**config.mk**
```make
export PLATFORM = asap7
export DESIGN_NAME = vga_ctrl
export DESIGN_NICKNAME = d
export VERILOG_FILES = /design/src/rtl/vga_ctrl.sv
export SDC_FILE = /design/constraint.sdc
export NUM_CORES = 1
export LEC_CHECK = 0
export BUFFER_PORTS_ARGS = -buffer_cell BUFx2_ASAP7_75t_R
export CAP_MARGIN = 40
export CORE_UTILIZATION = 57
export CORNER = TC
export DETAILED_ROUTE_END_ITERATION = 8
export GPL_ROUTABILITY_DRIVEN = 0
export GPL_TIMING_DRIVEN = 0
export HOLD_SLACK_MARGIN = 10.0
export PLACE_DENSITY = 0.89
export SLEW_MARGIN = 20
export SYNTH_ARGS = -nofsm -noshare
export SYNTH_HDL_FRONTEND = slang
export SYNTH_SLANG_ARGS = --single-unit
```
**constraint.sdc**
```tcl
# times in ps, capacitances in fF
create_clock -name vga_clk -period 530 [get_ports vga_clk]
set_input_delay 132.5 -clock vga_clk [delete_from_list [all_inputs] [get_ports vga_clk]]
set_output_delay 132.5 -clock vga_clk [all_outputs]
set_load 5 [all_outputs]
```
**src/rtl/vga_ctrl.sv**
```systemverilog
// VGA 640x480@60 timing generator: h/v counters, sync decode, pixel requests
// issued PIX_LAT clocks early, and gated RGB. VGA_TEST_PATTERN_EN adds colour bars.
module vga_ctrl #(
    parameter int   H_SYNC   = 96,
    parameter int   H_BACK   = 48,
    parameter int   H_VALID  = 640,
    parameter int   H_FRONT  = 16,
    parameter int   V_SYNC   = 2,
    parameter int   V_BACK   = 33,
    parameter int   V_VALID  = 480,
    parameter int   V_FRONT  = 10,
    parameter int   PIX_LAT  = 1,
    parameter logic SYNC_POL = 1'b0
) (
    input  logic        vga_clk,
    input  logic        sys_rst_n,
`ifdef VGA_TEST_PATTERN_EN
    input  logic        test_en,
`endif
    input  logic [15:0] pix_data,
    output logic [9:0]  pix_x,
    output logic [9:0]  pix_y,
    output logic        pix_req,
    output logic        hsync,
    output logic        vsync,
    output logic        rgb_valid,
    output logic [15:0] rgb,
    output logic        frame_end
);

    localparam logic [9:0] H_LAST = 10'(H_SYNC + H_BACK + H_VALID + H_FRONT - 1);
    localparam logic [9:0] V_LAST = 10'(V_SYNC + V_BACK + V_VALID + V_FRONT - 1);
    localparam logic [9:0] HS_END = 10'(H_SYNC);
    localparam logic [9:0] VS_END = 10'(V_SYNC);
    localparam logic [9:0] HA_S   = 10'(H_SYNC + H_BACK);
    localparam logic [9:0] HA_E   = 10'(H_SYNC + H_BACK + H_VALID - 1);
    localparam logic [9:0] RQ_S   = 10'(H_SYNC + H_BACK - PIX_LAT);
    localparam logic [9:0] RQ_E   = 10'(H_SYNC + H_BACK + H_VALID - 1 - PIX_LAT);
    localparam logic [9:0] VA_S   = 10'(V_SYNC + V_BACK);
    localparam logic [9:0] VA_E   = 10'(V_SYNC + V_BACK + V_VALID - 1);

    logic [9:0] h_cnt;
    logic [9:0] v_cnt;
    logic       v_act;
    logic       h_act;
    logic       h_req;

    // Line/frame position; line and frame wrap on the same clock.
    always_ff @(posedge vga_clk or negedge sys_rst_n) begin
        if (!sys_rst_n) begin
            h_cnt <= 10'd0;
            v_cnt <= 10'd0;
        end else if (h_cnt == H_LAST) begin
            h_cnt <= 10'd0;
            v_cnt <= (v_cnt == V_LAST) ? 10'd0 : v_cnt + 10'd1;
        end else begin
            h_cnt <= h_cnt + 10'd1;
        end
    end

    assign hsync     = (h_cnt < HS_END) ? SYNC_POL : ~SYNC_POL;
    assign vsync     = (v_cnt < VS_END) ? SYNC_POL : ~SYNC_POL;
    assign v_act     = (v_cnt >= VA_S) && (v_cnt <= VA_E);
    assign h_act     = (h_cnt >= HA_S) && (h_cnt <= HA_E);
    assign h_req     = (h_cnt >= RQ_S) && (h_cnt <= RQ_E);
    assign rgb_valid = h_act && v_act;
    assign pix_req   = h_req && v_act;
    assign pix_x     = pix_req ? (h_cnt - RQ_S) : 10'h3FF;
    assign pix_y     = pix_req ? (v_cnt - VA_S) : 10'h3FF;
    assign frame_end = (h_cnt == H_LAST) && (v_cnt == V_LAST);

`ifdef VGA_TEST_PATTERN_EN
    localparam logic [9:0] BAR_W = 10'd80;

    logic        test_q;
    logic [9:0]  bar;
    logic [15:0] bar_rgb;

    // Test enable is retimed so its effect starts on the following clock.
    always_ff @(posedge vga_clk or negedge sys_rst_n) begin
        if (!sys_rst_n) test_q <= 1'b0;
        else            test_q <= test_en;
    end

    // Eight 80-pixel vertical colour bars across the active line.
    always_comb begin
        bar     = (h_cnt - HA_S) / BAR_W;
        bar_rgb = 16'h0000;
        case (bar)
            10'd0:   bar_rgb = 16'hFFFF;
            10'd1:   bar_rgb = 16'hFFE0;
            10'd2:   bar_rgb = 16'h07FF;
            10'd3:   bar_rgb = 16'h07E0;
            10'd4:   bar_rgb = 16'hF81F;
            10'd5:   bar_rgb = 16'hF800;
            10'd6:   bar_rgb = 16'h001F;
            default: bar_rgb = 16'h0000;
        endcase
    end

    assign rgb = rgb_valid ? (test_q ? bar_rgb : pix_data) : 16'h0000;
`else
    assign rgb = rgb_valid ? pix_data : 16'h0000;
`endif

endmodule

```
**asap7_excerpts/config.mk**
```make
# From asap7/config.mk (excerpt)
# A value set with ?= is a default, which the design's own settings replace.
export DONT_USE_CELLS          = *x1p*_ASAP7* *xp*_ASAP7*
export DONT_USE_CELLS          += SDF* ICG*
export PLACE_DENSITY ?= 0.60
export MIN_ROUTING_LAYER       ?= M2
export MIN_CLK_ROUTING_LAYER   ?= M4
export MAX_ROUTING_LAYER       ?= M7
```
**asap7_excerpts/tech.lef**
```lef
# From asap7/lef/asap7_tech_1x_201209.lef (excerpt)
LAYER M2
  TYPE ROUTING ;
  DIRECTION HORIZONTAL ;
  WIDTH 0.018 ;
  PITCH 0.045 0.036 ;
END M2
LAYER M3
  TYPE ROUTING ;
  DIRECTION VERTICAL ;
  PITCH 0.036 ;
  WIDTH 0.018 ;
END M3
LAYER M4
  TYPE ROUTING ;
  DIRECTION HORIZONTAL ;
  PITCH 0.048 ;
  WIDTH 0.024 ;
END M4
LAYER M5
  TYPE ROUTING ;
  DIRECTION VERTICAL ;
  PITCH 0.048 ;
  WIDTH 0.024 ;
END M5
LAYER M6
  TYPE ROUTING ;
  DIRECTION HORIZONTAL ;
  PITCH 0.064 ;
  WIDTH 0.032 ;
END M6
LAYER M7
  TYPE ROUTING ;
  DIRECTION VERTICAL ;
  PITCH 0.064 ;
  WIDTH 0.032 ;
  TYPE ROUTING ;
  DIRECTION VERTICAL ;
END M7
# From asap7/lef/asap7sc7p5t_28_R_1x_220121a.lef (excerpt)
SITE asap7sc7p5t
  CLASS CORE ;
  SIZE 0.054 BY 0.270 ;
END asap7sc7p5t
```
**asap7_excerpts/setRC.tcl**
```tcl
# From asap7/setRC.tcl (excerpt)
# kohm/um and fF/um, for estimates until the routed wires are extracted.
set_layer_rc -layer M2 -resistance 4.62311E-02 -capacitance 1.84542E-01
set_layer_rc -layer M3 -resistance 3.63251E-02 -capacitance 1.53955E-01
set_layer_rc -layer M4 -resistance 2.03083E-02 -capacitance 1.89434E-01
set_layer_rc -layer M5 -resistance 1.93005E-02 -capacitance 1.71593E-01
set_layer_rc -layer M6 -resistance 1.18619E-02 -capacitance 1.76146E-01
set_layer_rc -layer M7 -resistance 1.25311E-02 -capacitance 1.47030E-01
set_wire_rc -signal -resistance 3.23151E-02 -capacitance 1.73323E-01
set_wire_rc -clock -resistance 5.13971E-02 -capacitance 1.44549E-01
```
**asap7_excerpts/cells.lib**
```liberty
/* An excerpt, not the whole library; the values are those that the flow read. Cells: for some kinds
   of gate, the type with the most total area after synthesis of run 1. It also covers part of the
   worst setup path after layout of run 1. Some of that path's arcs have their delay table, with
   only the index points near the path's slews and loads. All files have the units and conditions of
   the first. Other cells, attributes and tables are omitted. */
/* asap7/lib/NLDM/asap7sc7p5t_AO_RVT_TT_nldm_211120.lib.gz */
library (asap7sc7p5t_AO_RVT_TT_nldm_211120) {
  delay_model : table_lookup;
  capacitive_load_unit (1,ff);
  leakage_power_unit : "1pW";
  time_unit : "1ps";
  voltage_unit : "1V";
  nom_temperature : 25;
  nom_voltage : 0.7;
  operating_conditions (PVT_0P7V_25C) {
    process : 1;
    temperature : 25;
    voltage : 0.7;
  }
  lu_table_template (delay_template_7x7_x1) {
    variable_1 : input_net_transition;
    variable_2 : total_output_net_capacitance;
  }
  cell (AO21x1_ASAP7_75t_R) {
    area : 0.08748;
    pin (Y) {
      direction : output;
      function : "(A1 * A2) + (B)";
      timing () {
        related_pin : "A2";
        timing_sense : positive_unate;
        timing_type : combinational;
        cell_fall (delay_template_7x7_x1) {
          index_1 ("20, 40, 80");
          index_2 ("1.44, 2.88");
          values ( \
            "26.3504, 31.5679", \
            "31.4172, 36.8163", \
            "38.3814, 43.853" \
          );
        }
      }
    }
    pin (A1) {
      direction : input;
      capacitance : 0.556025;
    }
    pin (A2) {
      direction : input;
      capacitance : 0.57002;
    }
    pin (B) {
      direction : input;
      capacitance : 0.570737;
    }
  }
}
/* asap7/lib/NLDM/asap7sc7p5t_INVBUF_RVT_TT_nldm_220122.lib.gz */
library (asap7sc7p5t_INVBUF_RVT_TT_nldm_211120) {
  lu_table_template (delay_template_7x7_x1) {
    variable_1 : input_net_transition;
    variable_2 : total_output_net_capacitance;
  }
  cell (BUFx2_ASAP7_75t_R) {
    area : 0.0729;
    pin (Y) {
      direction : output;
      function : "A";
      timing () {
        related_pin : "A";
        timing_sense : positive_unate;
        timing_type : combinational;
        cell_fall (delay_template_7x7_x1) {
          index_1 ("10, 20, 40");
          index_2 ("2.88, 5.76");
          values ( \
            "23.2247, 28.4881", \
            "26.8191, 32.0155", \
            "33.4216, 38.7057" \
          );
        }
      }
    }
    pin (A) {
      direction : input;
      capacitance : 0.534279;
    }
  }
}
/* asap7/lib/NLDM/asap7sc7p5t_OA_RVT_TT_nldm_211120.lib.gz */
library (asap7sc7p5t_OA_RVT_TT_nldm_211120) {
  cell (OAI21x1_ASAP7_75t_R) {
    area : 0.11664;
    leakage_power () {
      value : 140.085;
    }
    pin (Y) {
      direction : output;
      function : "(!A1 * !A2) + (!B)";
    }
    pin (A1) {
      direction : input;
      capacitance : 1.1124;
    }
    pin (A2) {
      direction : input;
      capacitance : 0.952497;
    }
    pin (B) {
      direction : input;
      capacitance : 1.25069;
    }
  }
}
/* asap7/lib/NLDM/asap7sc7p5t_SEQ_RVT_TT_nldm_220123.lib */
library (asap7sc7p5t_SEQ_RVT_TT_nldm_220123) {
  lu_table_template (delay_template_7x7) {
    variable_1 : input_net_transition;
    variable_2 : total_output_net_capacitance;
  }
  cell (DFFASRHQNx1_ASAP7_75t_R) {
    area : 0.37908;
    leakage_power () {
      value : 288.555;
    }
    pin (QN) {
      direction : output;
      function : "IQN";
      timing () {
        related_pin : "CLK";
        timing_sense : non_unate;
        timing_type : rising_edge;
        cell_fall (delay_template_7x7) {
          index_1 ("20, 40");
          index_2 ("2.88, 5.76, 11.52");
          values ( \
            "72.3062, 85.7377, 107.359", \
            "77.9739, 91.4094, 113.046" \
          );
        }
      }
    }
    pin (CLK) {
      direction : input;
      capacitance : 0.462899;
    }
    pin (D) {
      direction : input;
      capacitance : 0.561679;
    }
    pin (RESETN) {
      direction : input;
      capacitance : 0.73979;
    }
    pin (SETN) {
      direction : input;
      capacitance : 1.07945;
    }
    ff (IQN,IQNN) {
      clear : "!SETN";
      clocked_on : "CLK";
      next_state : "!D";
      preset : "!RESETN";
    }
  }
}
/* asap7/lib/NLDM/asap7sc7p5t_SIMPLE_RVT_TT_nldm_211120.lib.gz */
library (asap7sc7p5t_SIMPLE_RVT_TT_nldm_211120) {
  lu_table_template (delay_template_7x7_x1) {
    variable_1 : input_net_transition;
    variable_2 : total_output_net_capacitance;
  }
  cell (AND2x2_ASAP7_75t_R) {
    area : 0.08748;
    leakage_power () {
      value : 149.786;
    }
    pin (Y) {
      direction : output;
      function : "(A * B)";
      timing () {
        related_pin : "B";
        timing_sense : positive_unate;
        timing_type : combinational;
        cell_fall (delay_template_7x7_x1) {
          index_1 ("20, 40");
          index_2 ("1.44, 2.88, 5.76");
          values ( \
            "24.3725, 27.4639, 32.7735", \
            "30.8326, 34.0313, 39.3245" \
          );
        }
      }
    }
    pin (A) {
      direction : input;
      capacitance : 0.483326;
    }
    pin (B) {
      direction : input;
      capacitance : 0.526322;
    }
  }
  cell (OR3x1_ASAP7_75t_R) {
    area : 0.08748;
    leakage_power () {
      value : 98.7865;
    }
    pin (Y) {
      direction : output;
      function : "(A) + (B) + (C)";
    }
    pin (A) {
      direction : input;
      capacitance : 0.591509;
    }
    pin (B) {
      direction : input;
      capacitance : 0.553062;
    }
    pin (C) {
      direction : input;
      capacitance : 0.553348;
    }
  }
  cell (OR3x2_ASAP7_75t_R) {
    area : 0.10206;
    pin (Y) {
      direction : output;
      function : "(A) + (B) + (C)";
      timing () {
        related_pin : "A";
        timing_sense : positive_unate;
        timing_type : combinational;
        cell_fall (delay_template_7x7_x1) {
          index_1 ("20, 40");
          index_2 ("1.44, 2.88");
          values ( \
            "36.3587, 40.5017", \
            "42.4764, 46.6006" \
          );
        }
      }
    }
    pin (A) {
      direction : input;
      capacitance : 0.59146;
    }
    pin (B) {
      direction : input;
      capacitance : 0.551112;
    }
    pin (C) {
      direction : input;
      capacitance : 0.58047;
    }
  }
  cell (OR4x1_ASAP7_75t_R) {
    area : 0.10206;
    pin (Y) {
      direction : output;
      function : "(A) + (B) + (C) + (D)";
      timing () {
        related_pin : "A";
        timing_sense : positive_unate;
        timing_type : combinational;
        cell_fall (delay_template_7x7_x1) {
          index_1 ("40, 80, 160");
          index_2 ("5.76, 11.52");
          values ( \
            "62.2446, 81.9758", \
            "71.8602, 91.7959", \
            "84.9738, 105.066" \
          );
        }
      }
    }
    pin (A) {
      direction : input;
      capacitance : 0.596175;
    }
    pin (B) {
      direction : input;
      capacitance : 0.551855;
    }
    pin (C) {
      direction : input;
      capacitance : 0.547777;
    }
    pin (D) {
      direction : input;
      capacitance : 0.567232;
    }
  }
  cell (XNOR2x2_ASAP7_75t_R) {
    area : 0.16038;
    leakage_power () {
      value : 236.537;
    }
    pin (Y) {
      direction : output;
      function : "(A * B) + (!A * !B)";
    }
    pin (A) {
      direction : input;
      capacitance : 0.972655;
    }
    pin (B) {
      direction : input;
      capacitance : 0.940348;
    }
  }
}
```
### Word-level counts from Yosys, hierarchy flattened

Index checks and enable logic that the tools add are counted.

| word-level totals | value |
|---|---|
| register bits | 20 |
| bits in latches | 0 |
| memory bits (writable) | 0 |
| memory bits (read-only) | 0 |
| output and inout port bits | 41 |
| memories | 0 |

| operators by class | value |
|---|---|
| $add $sub $neg | 4 |
| multiply operators | 0 |
| div/mod/pow operators | 0 |
| order comparisons | 8 |
| equality and inequality tests | 2 |
| shifts and indexed selects | 0 |
| mux-type cells | 7 |
| bitwise operators | 0 |
| reduce and logical (&&, ||, !) cells | 6 |

Operators with widths:

| kind | number |
|---|---|
| 10-bit two-way mux | 4 |
| 10-bit less-or-equal comparator (second input constant) | 3 |
| 10-bit by 1-bit adder with 10-bit output (second input constant) | 2 |
| 10-bit equality test (second input constant) | 2 |
| 10-bit by 8-bit >= comparator with 1-bit output (second input constant) | 2 |
| 16-bit two-way mux | 1 |
| 10-bit by 6-bit >= comparator with 1-bit output (second input constant) | 1 |
| 10-bit by 2-bit < comparator with 1-bit output (second input constant) | 1 |
| 10-bit by 7-bit < comparator with 1-bit output (second input constant) | 1 |
| 10-bit by 6-bit subtractor with 10-bit output (second input constant) | 1 |
| 10-bit by 8-bit subtractor with 10-bit output (second input constant) | 1 |
| 1-bit logical AND | 6 |
| 1-bit two-way mux | 2 |

### Logic depth before layout (Yosys ltp)

Gate-level depths: netlist of run 1.

| depth | value |
|---|---|
| word-level depth | 4 |
| depth in mapped cells | 8 |
| mapped depth without buffers | 4 |

### Worst setup path after synthesis of run 1

Ideal clock, no wire load.

| path | value |
|---|---|
| path kind | reg-to-output |
| from | register h_cnt[0] |
| to | output pix_x[3] |
| arrival | 272.3 ps |
| setup slack | 125.2 ps |
| cell stages (with the launch flop) | 6 |
| buffers on the path | 1 |
| cell sequence | DFFASRHQNx1 -> OR4x1 -> AO21x1 -> AND2x2 -> BUFx3 -> OR3x1 |

| on the way | value |
|---|---|
| word-level cells in the longest chain between the ends | 4 |
| elaborated cells between the ends (all ways) | 6 |
| those cells by class | 1 x add/sub; 2 x order compare; 1 x mux; 2 x reduce/logical |

Ends and longest elaborated chain:

| element | line | text |
|---|---|---|
| start: declaration | 42 | `logic [9:0] h_cnt;` |
| start signal: assignment | 57 | `h_cnt <= h_cnt + 10'd1;` |
| 10-bit by 8-bit >= comparator with 1-bit output or 10-bit less-or-equal comparator (tied branches) | 65 | `assign h_req = (h_cnt >= RQ_S) && (h_cnt <= RQ_E);` |
| 1-bit logical AND | 65 |  |
| 1-bit logical AND | 67 | `assign pix_req = h_req && v_act;` |
| 10-bit two-way mux (*) | 68 | `assign pix_x = pix_req ? (h_cnt - RQ_S) : 10'h3FF;` |
| end: declaration | 21 | `output logic [9:0] pix_x,` |

Every way passes the cells marked *; elsewhere a longest branch is shown, timed or not.

### Final worst setup path of run 1

| path | value |
|---|---|
| from | register h_cnt[0] |
| to | output pix_x[6] |

The elaborated chain is that of the path after synthesis.

### Cells and area after synthesis of run 1, for the excerpt's cell types

Cells by type:

| library cell | number | area (µm²) |
|---|---|---|
| DFFASRHQNx1 | 20 | 7.582 |
| AND2x2 | 18 | 1.575 |
| OR3x1 | 15 | 1.312 |
| XNOR2x2 | 8 | 1.283 |
| OAI21x1 | 10 | 1.166 |
| OR3x2 | 6 | 0.612 |
| OR4x1 | 6 | 0.612 |
| BUFx2 | 8 | 0.583 |
| AO21x1 | 5 | 0.437 |
| types not in the excerpt (30) | 94 | 10.920 |
| total | 190 | 26.084 |

### Cell delays on the worst setup path of the routed design of run 1

With extracted wires. A load is pins plus wire; the timer also models wire resistance, so a delay can differ from the table's value at that load.

| launch | value |
|---|---|
| path kind | reg-to-output |
| launch clock arrival | 46.9 ps |

Arcs:

| library cell | pins | edge in and out | input wire delay (ps) | input slew (ps) | fanout | load (fF) | cell delay (ps) |
|---|---|---|---|---|---|---|---|
| DFFASRHQNx1 | CLK -> QN | rise -> fall | 0.0 | 35.7 | 7 | 5.65 | 89.2 |
| OR4x1 | A -> Y | fall -> fall | 0.9 | 57.7 | 7 | 5.90 | 66.5 |
| AO21x1 | A2 -> Y | fall -> fall | 0.9 | 51.2 | 3 | 2.34 | 36.7 |
| AND2x2 | B -> Y | fall -> fall | 0.1 | 21.8 | 7 | 5.61 | 32.6 |
| BUFx3 | A -> Y | fall -> fall | 1.1 | 25.0 | 10 | 8.13 | 32.0 |
| OR3x2 | A -> Y | fall -> fall | 0.8 | 24.0 | 1 | 0.77 | 35.6 |
| BUFx2 | A -> Y | fall -> fall | 0.1 | 11.8 | 1 | 5.18 | 27.7 |

| end of the path | value |
|---|---|
| arrival | 371.7 ps |
| required time | 397.5 ps |
| setup slack | 25.8 ps |

==> run metrics, run 1 <==
outcome=finished, final reports clean; sequential-to-total area share from yosys stat=29.1%; final setup vio count=0; Clock Pin Slew Worst Setup and Hold Paths=36 ps; TritonCTS clock tree=built; Total GRT Usage=8.53%; period utilization=95.1%; switching power=0.0000163 W; Cell Rows=24; Comb power frac=7.6%; drt via density=6.67; Seq pwr share=46.3%; CTS H-Tree Depth=1; Max transition margin=71.2%; Top FF cell, synth=DFFASRHQNx1; cell count after placement=315; Final min period=504 ps; die area=76.8 sq um; Detailed Route WL=534 um; worst min-delay path startpoint=h_cnt[0]$_DFF_PN0_; CP Class=register to output pin; drt first pass iters=2; Worst-Skew Late Latency=47 ps; Die W=8.76 um; RR Endpoint=v_cnt[6]$_DFFE_PN0P_; Util after Layout=75.9%; ANT cells=0; P_leak=35.3 nW; worst-path cell chain=OR4x1 -> AO21x1 -> AND2x2 -> BUFx3 -> OR3x2 -> BUFx2; Worst Tran Pin Value=92.2 ps; DR WL/cell=1.67 um; Async S/R FF share, synth=100%; count leader, synth=DFFASRHQNx1; CP required=398 ps; worst flop-to-flop path startpoint=h_cnt[4]$_DFF_PN0_; YS warnings=1; filler instances=224; detailed-placement wirelength estimate=426 um; Avg Synthesized Cell Area=0.137 sq um; pin count of the biggest net entering global routing=21; dominant cells by area after synthesis=DFFASRHQNx1 29%, AND2x2 6.0%, AND2x4 5.0%; CTS buffer count=3; Clk pwr share=46.1%; Hold EP=h_cnt[0]$_DFF_PN0_; crit end category=output pin; final worst slack=25.8 ps; Max Cap Violations=0; maximum net fanout on the critical path=10; NumNets Final=290; HP Class=register to register; RSZ-0062 raised after global routing=no; Synth cell types=39; Via Count=2129; die height=8.76 um; Pint=0.0000399 W; R2R Setup Slk=221 ps; Power per Cell Area=1710 nW/um^2; Top Family by Delay on Critical Path=simple AND/OR/NAND/NOR gates; area leader, netlist=DFFASRHQNx1; Gate Count Post-Synth=190; non-filler cells, final=319; Worst path max stage delay=89 ps; Critical Path Start Type=register; Peak Freq=1980 MHz; CTS Buffer Depth=2; CP max stage cell=DFFASRHQNx1; Sink Count=20; CTS root buf=BUFx2; Mapped Area=26.1 sq um; vias in the first global route=1832; synth cell count leaders=20 x DFFASRHQNx1, 18 x AND2x2, 15 x OR3x1; Worst Clk Skew=4.50 ps; WP buf/inv=2; Iter 0 DRT Violations=69; share of cells above drive strength 1=52.8%; Power, Total=0.0000563 W; Post-CTS Hold Buffers=0; ANT nets after route=0; DR DRC count=0; Layout area overhead=26.3%; Initial Util=60.1%; Port Buffers=58; Slew Viols, Final=0; Peak VDD IR=0.844 mV; FF-to-FF path depth=4; critical path arrival=372 ps; Final TNS setup=0 ps; remaining global-route overflow=0; switch share=29.0%; post-CTS setup buffer count=0; first-pass GRT wire length=855 um; Core Box Area=43.4 sq um; Hold Path Depth=0; Synth Register Bits=20; cts repair resizes=0; Hold Fails Final Rpt=0; # IOs=59; Yosys top cell area share=29.1%; pre-CTS WS=87.0 ps
-- cells in the final DEF (no fill, tap or decap), types with 2 or more instances in the layout --
cell,instances
BUFx2,69
DFFASRHQNx1,20
TIEHIx1,20
AND2x2,18
OR3x1,15
OAI21x1,10
AND2x4,9
INVx1,8
AND3x1,8
XNOR2x2,8
NOR2x1,7
OR4x1,6
OR3x2,6
XOR2x2,6
OR5x1,6
BUFx6f,5
BUFx3,5
AO21x1,5
AND4x1,4
AOI211x1,4
OR2x2,4
NAND2x1,4
NAND3x1,4
OA211x2,3
AND4x2,2
-- worst reg2reg max path, delay by kind of cell (launching register included) --
kind / cells / stage delay (ps)
simple gates: 3 / 169
flops: 1 / 90
xor+xnor: 1 / 36
-- state kept, by name (all words and copies together), names as in the netlist --
register  flops
v_cnt        10
h_cnt        10
-- cell type report --
class | count | area, sq um | share of cell area, %
buffer | 20 | 2.13 | 6.46
clock buffer | 4 | 0.394 | 1.20
inverter | 8 | 0.350 | 1.06
multi-input combinational | 141 | 16.0 | 48.5
sequential | 20 | 7.58 | 23.0
tap | 48 | 1.40 | 4.25
tie | 20 | 0.875 | 2.66
timing repair buffer | 58 | 4.23 | 12.8
-- power by group through the flow --
stage / Combinational (W) / Clock (W) / Sequential [W]
6_report: 0.00000426 / 0.0000259 / 0.0000261
5_1_grt: 0.00000454 / 0.0000275 / 0.0000260
4_1_cts: 0.00000420 / 0.0000262 / 0.0000261
3_5_place_dp: 0.00000419 / 0 / 0.0000270
3_3_place_gp: 0.00000412 / 0 / 0.0000270
2_1_floorplan: 0.00000102 / 0 / 0.0000270
-- routing by layer --
metal	share of wire [%]	vias to the layer above	track usage [%]	wire length (um)
M1	-	804	-	-
M2	36	1133	19.7	190
M3	46	173	16.3	248
M4	15	19	2.95	82
M5	2.6	0	2.69	14
M6	0	0	0	0
M7	0	-	0	0
-- kinds of logic (layout without fill, tap and decap cells) --
kind of cell           after synthesis  in the layout  share of synthesized area [%]
buffers and inverters               28             90                           9.50
AO/OA/AOI/OAI                       29             29                           14.0
XOR/XNOR                            15             15                           9.28
flip-flops                          20             20                           29.1
other                                1             20                          0.168
AND/OR/NAND/NOR                     97             97                           38.0
-- how the worst max path moves through the flow --
stage / end / from / depth (start not counted) / slack [ps]
after floorplan: pix_x[3] / h_cnt[0]$_DFF_PN0_ / 5 / 125
after global placement: pix_x[6] / h_cnt[0]$_DFF_PN0_ / 6 / 88
after detailed placement: pix_x[6] / h_cnt[0]$_DFF_PN0_ / 6 / 87
after CTS: pix_x[6] / h_cnt[0]$_DFF_PN0_ / 6 / 28
after global routing: pix_x[6] / h_cnt[0]$_DFF_PN0_ / 6 / 14
final: pix_x[6] / h_cnt[0]$_DFF_PN0_ / 6 / 26
-- per-stage QoR --
step,hold slack [ps],instance area [sq um]
finish,64.1,32.9
CTS,63.8,32.9
global route,66.7,32.9
floorplan,58.9,26.9
detailed placement,63.4,32.5
global placement,63.4,32.5
Power figures use the tool's default switching activity.
==> run 2: changes to the inputs <==
CORE_ASPECT_RATIO = 1.4   (was default)
HOLD_SLACK_MARGIN = default   (was 10.0)
==> run 2 against run 1 <==
Against the previous run:
- routed wire length grew 2.1%
- register-to-register slack is essentially flat
- critical path type unchanged
- combinational power shrank 0.9%
==> run metrics, run 2 (synthesized netlist as in run 1, its figures left out) <==
DR WL/cell=1.66 um (was 1.67 um); Port Buffers=58 (unchanged); WP buf/inv=2 (unchanged); RSZ-0062 raised after global routing=no (unchanged); die height=10.0 um (was 8.76 um); Peak VDD IR=1.14 mV (was 0.844 mV); most frequent cells in the layout=69 x BUFx2, 20 x DFFASRHQNx1, 20 x TIEHIx1 (unchanged); Via Count=2048 (was 2129); CP max stage cell=DFFASRHQNx1 (unchanged); Total GRT Usage=8.82% (was 8.53%); HP Class=register to register (unchanged); cts repair resizes=0 (unchanged); # IOs=59 (unchanged); Worst Tran Pin Value=90.0 ps (was 92.2 ps); Worst path max stage delay=90 ps (was 89 ps); maximum net fanout on the critical path=10 (unchanged); CTS root buf=BUFx2 (unchanged); final worst slack=27.1 ps (was 25.8 ps); vias in the first global route=1877 (was 1832); Critical Path Start Type=register (unchanged); Sink Count=20 (unchanged); ANT nets after route=0 (unchanged); drt first pass iters=3 (was 2); ANT cells=0 (unchanged); Final TNS setup=0 ps (unchanged); Post-CTS Hold Buffers=0 (unchanged); outcome=finished, final reports clean (unchanged); Power per Cell Area=1680 nW/um^2 (was 1710 nW/um^2); final setup vio count=0 (unchanged); first-pass GRT wire length=894 um (was 855 um); CTS Buffer Depth=2 (unchanged); crit end category=output pin (unchanged); Cell Rows=29 (was 24); Iter 0 DRT Violations=43 (was 69); critical path arrival=370 ps (was 372 ps); CP Class=register to output pin (unchanged); commonest non-fill, non-tap cell in the layout=BUFx2 (unchanged); remaining global-route overflow=0 (unchanged); die area=77.2 sq um (was 76.8 sq um); pin count of the biggest net entering global routing=21 (unchanged); CTS buffer count=3 (unchanged); Slew Viols, Final=0 (unchanged); Detailed Route WL=545 um (was 534 um); Top Family by Delay on Critical Path=simple AND/OR/NAND/NOR gates (unchanged); TritonCTS clock tree=built (unchanged); Die W=7.72 um (was 8.76 um); share of cells above drive strength 1=52.8% (unchanged); Final min period=503 ps (was 504 ps); period utilization=94.9% (was 95.1%); Util after Layout=74.8% (was 75.9%); Worst Clk Skew=3.84 ps (was 4.50 ps); CP required=398 ps (about the same); Peak Freq=1990 MHz (was 1980 MHz); worst-path cell chain=OR4x1 -> AO21x1 -> AND2x2 -> BUFx3 -> OR3x2 -> BUFx2 (unchanged); DR DRC count=0 (unchanged); Core Box Area=44.4 sq um (was 43.4 sq um); detailed-placement wirelength estimate=445 um (was 426 um); CTS H-Tree Depth=1 (unchanged); pre-CTS WS=86.3 ps (was 87.0 ps); cell area after placement=32.8 sq um (was 32.5 sq um); post-CTS setup buffer count=0 (unchanged); Final Cell Area=33.2 sq um (was 32.9 sq um); NumNets Final=290 (unchanged); Initial Util=58.8% (was 60.1%); drt via density=6.22 (was 6.67); Max transition margin=71.9% (was 71.2%); Worst-Skew Late Latency=46 ps (was 47 ps); Layout area overhead=27.4% (was 26.3%); P_leak=35.3 nW (unchanged); largest registers in the final layout=h_cnt x10, v_cnt x10 (unchanged); Clock Pin Slew Worst Setup and Hold Paths=34 ps (was 36 ps); Max Cap Violations=0 (unchanged); Hold Fails Final Rpt=0 (unchanged)
## run 2: cell counts in the layout (fill, tap and decap cells not counted)
No cell type changed its count.
## run 2: report_power, final
part           internal (W)   total (W)  leakage, nW  switching [W]
sequential        0.0000261   0.0000261         3.03              0
combinational    0.00000164  0.00000422         31.9     0.00000255
clock             0.0000122   0.0000255        0.443      0.0000134
total             0.0000399   0.0000558         35.3      0.0000159
## run 2: worst paths after layout
| kind | start | endpoint | slack, ps | depth (start not counted) |
|---|---|---|---|---|
| hold reg to reg | h_cnt[0]$_DFF_PN0_ | h_cnt[0]$_DFF_PN0_ | 65 | 0 |
| setup reg to reg | h_cnt[4]$_DFF_PN0_ | v_cnt[6]$_DFFE_PN0P_ | 222 | 4 |
| min in group asynchronous | sys_rst_n | h_cnt[7]$_DFF_PN0_ | 91 | 1 |
| hold / removal | h_cnt[0]$_DFF_PN0_ | h_cnt[0]$_DFF_PN0_ | 65 | 0 |
| max in group asynchronous | sys_rst_n | v_cnt[7]$_DFFE_PN0P_ | 414 | 1 |
| setup / recovery | h_cnt[0]$_DFF_PN0_ | pix_x[6] | 27 | 6 |
## run 2: per-stage QoR
| step | power, W | hold WS [ps] | std cells |
|---|---|---|---|
| 6_report | 0.0000558 | 65.4 | 329 |
| 3_5_place_dp | 0.0000312 | 63.9 | 325 |
| 3_3_place_gp | 0.0000312 | 63.3 | 325 |
| 4_1_cts | 0.0000564 | 64.3 | 329 |
| 5_1_grt | 0.0000577 | 65.8 | 329 |
| 2_1_floorplan | 0.0000281 | 58.9 | 209 |
## run 2: routing by layer
| metal | global-route usage [%] | routed length [um] | up-vias |
|---|---|---|---|
| M2 | 18.8 | 176 | 1095 |
| M7 | 0 | 0 | - |
| M6 | 0 | 0 | 0 |
| M5 | 2.26 | 12 | 0 |
| M4 | 2.28 | 68 | 16 |
| M3 | 19.1 | 287 | 133 |
| M1 | - | - | 804 |
## run 2: area by class of cell
| class | instances | area (sq um) |
|---|---|---|
| Buffer | 20 | 2.13 |
| Multi-Input combinational cell | 141 | 16.0 |
| Fill cell | 245 | 11.2 |
| Inverter | 8 | 0.350 |
| Tap cell | 58 | 1.69 |
| Tie cell | 20 | 0.875 |
| Clock buffer | 4 | 0.394 |
| Timing Repair Buffer | 58 | 4.23 |
| Sequential cell | 20 | 7.58 |
## run 2: worst reg2reg max path: cells and delay by family, from the launching register on
family | cells | stage delay, ps
flops | 1 | 91
simple gates | 3 | 169
xor+xnor | 1 | 37
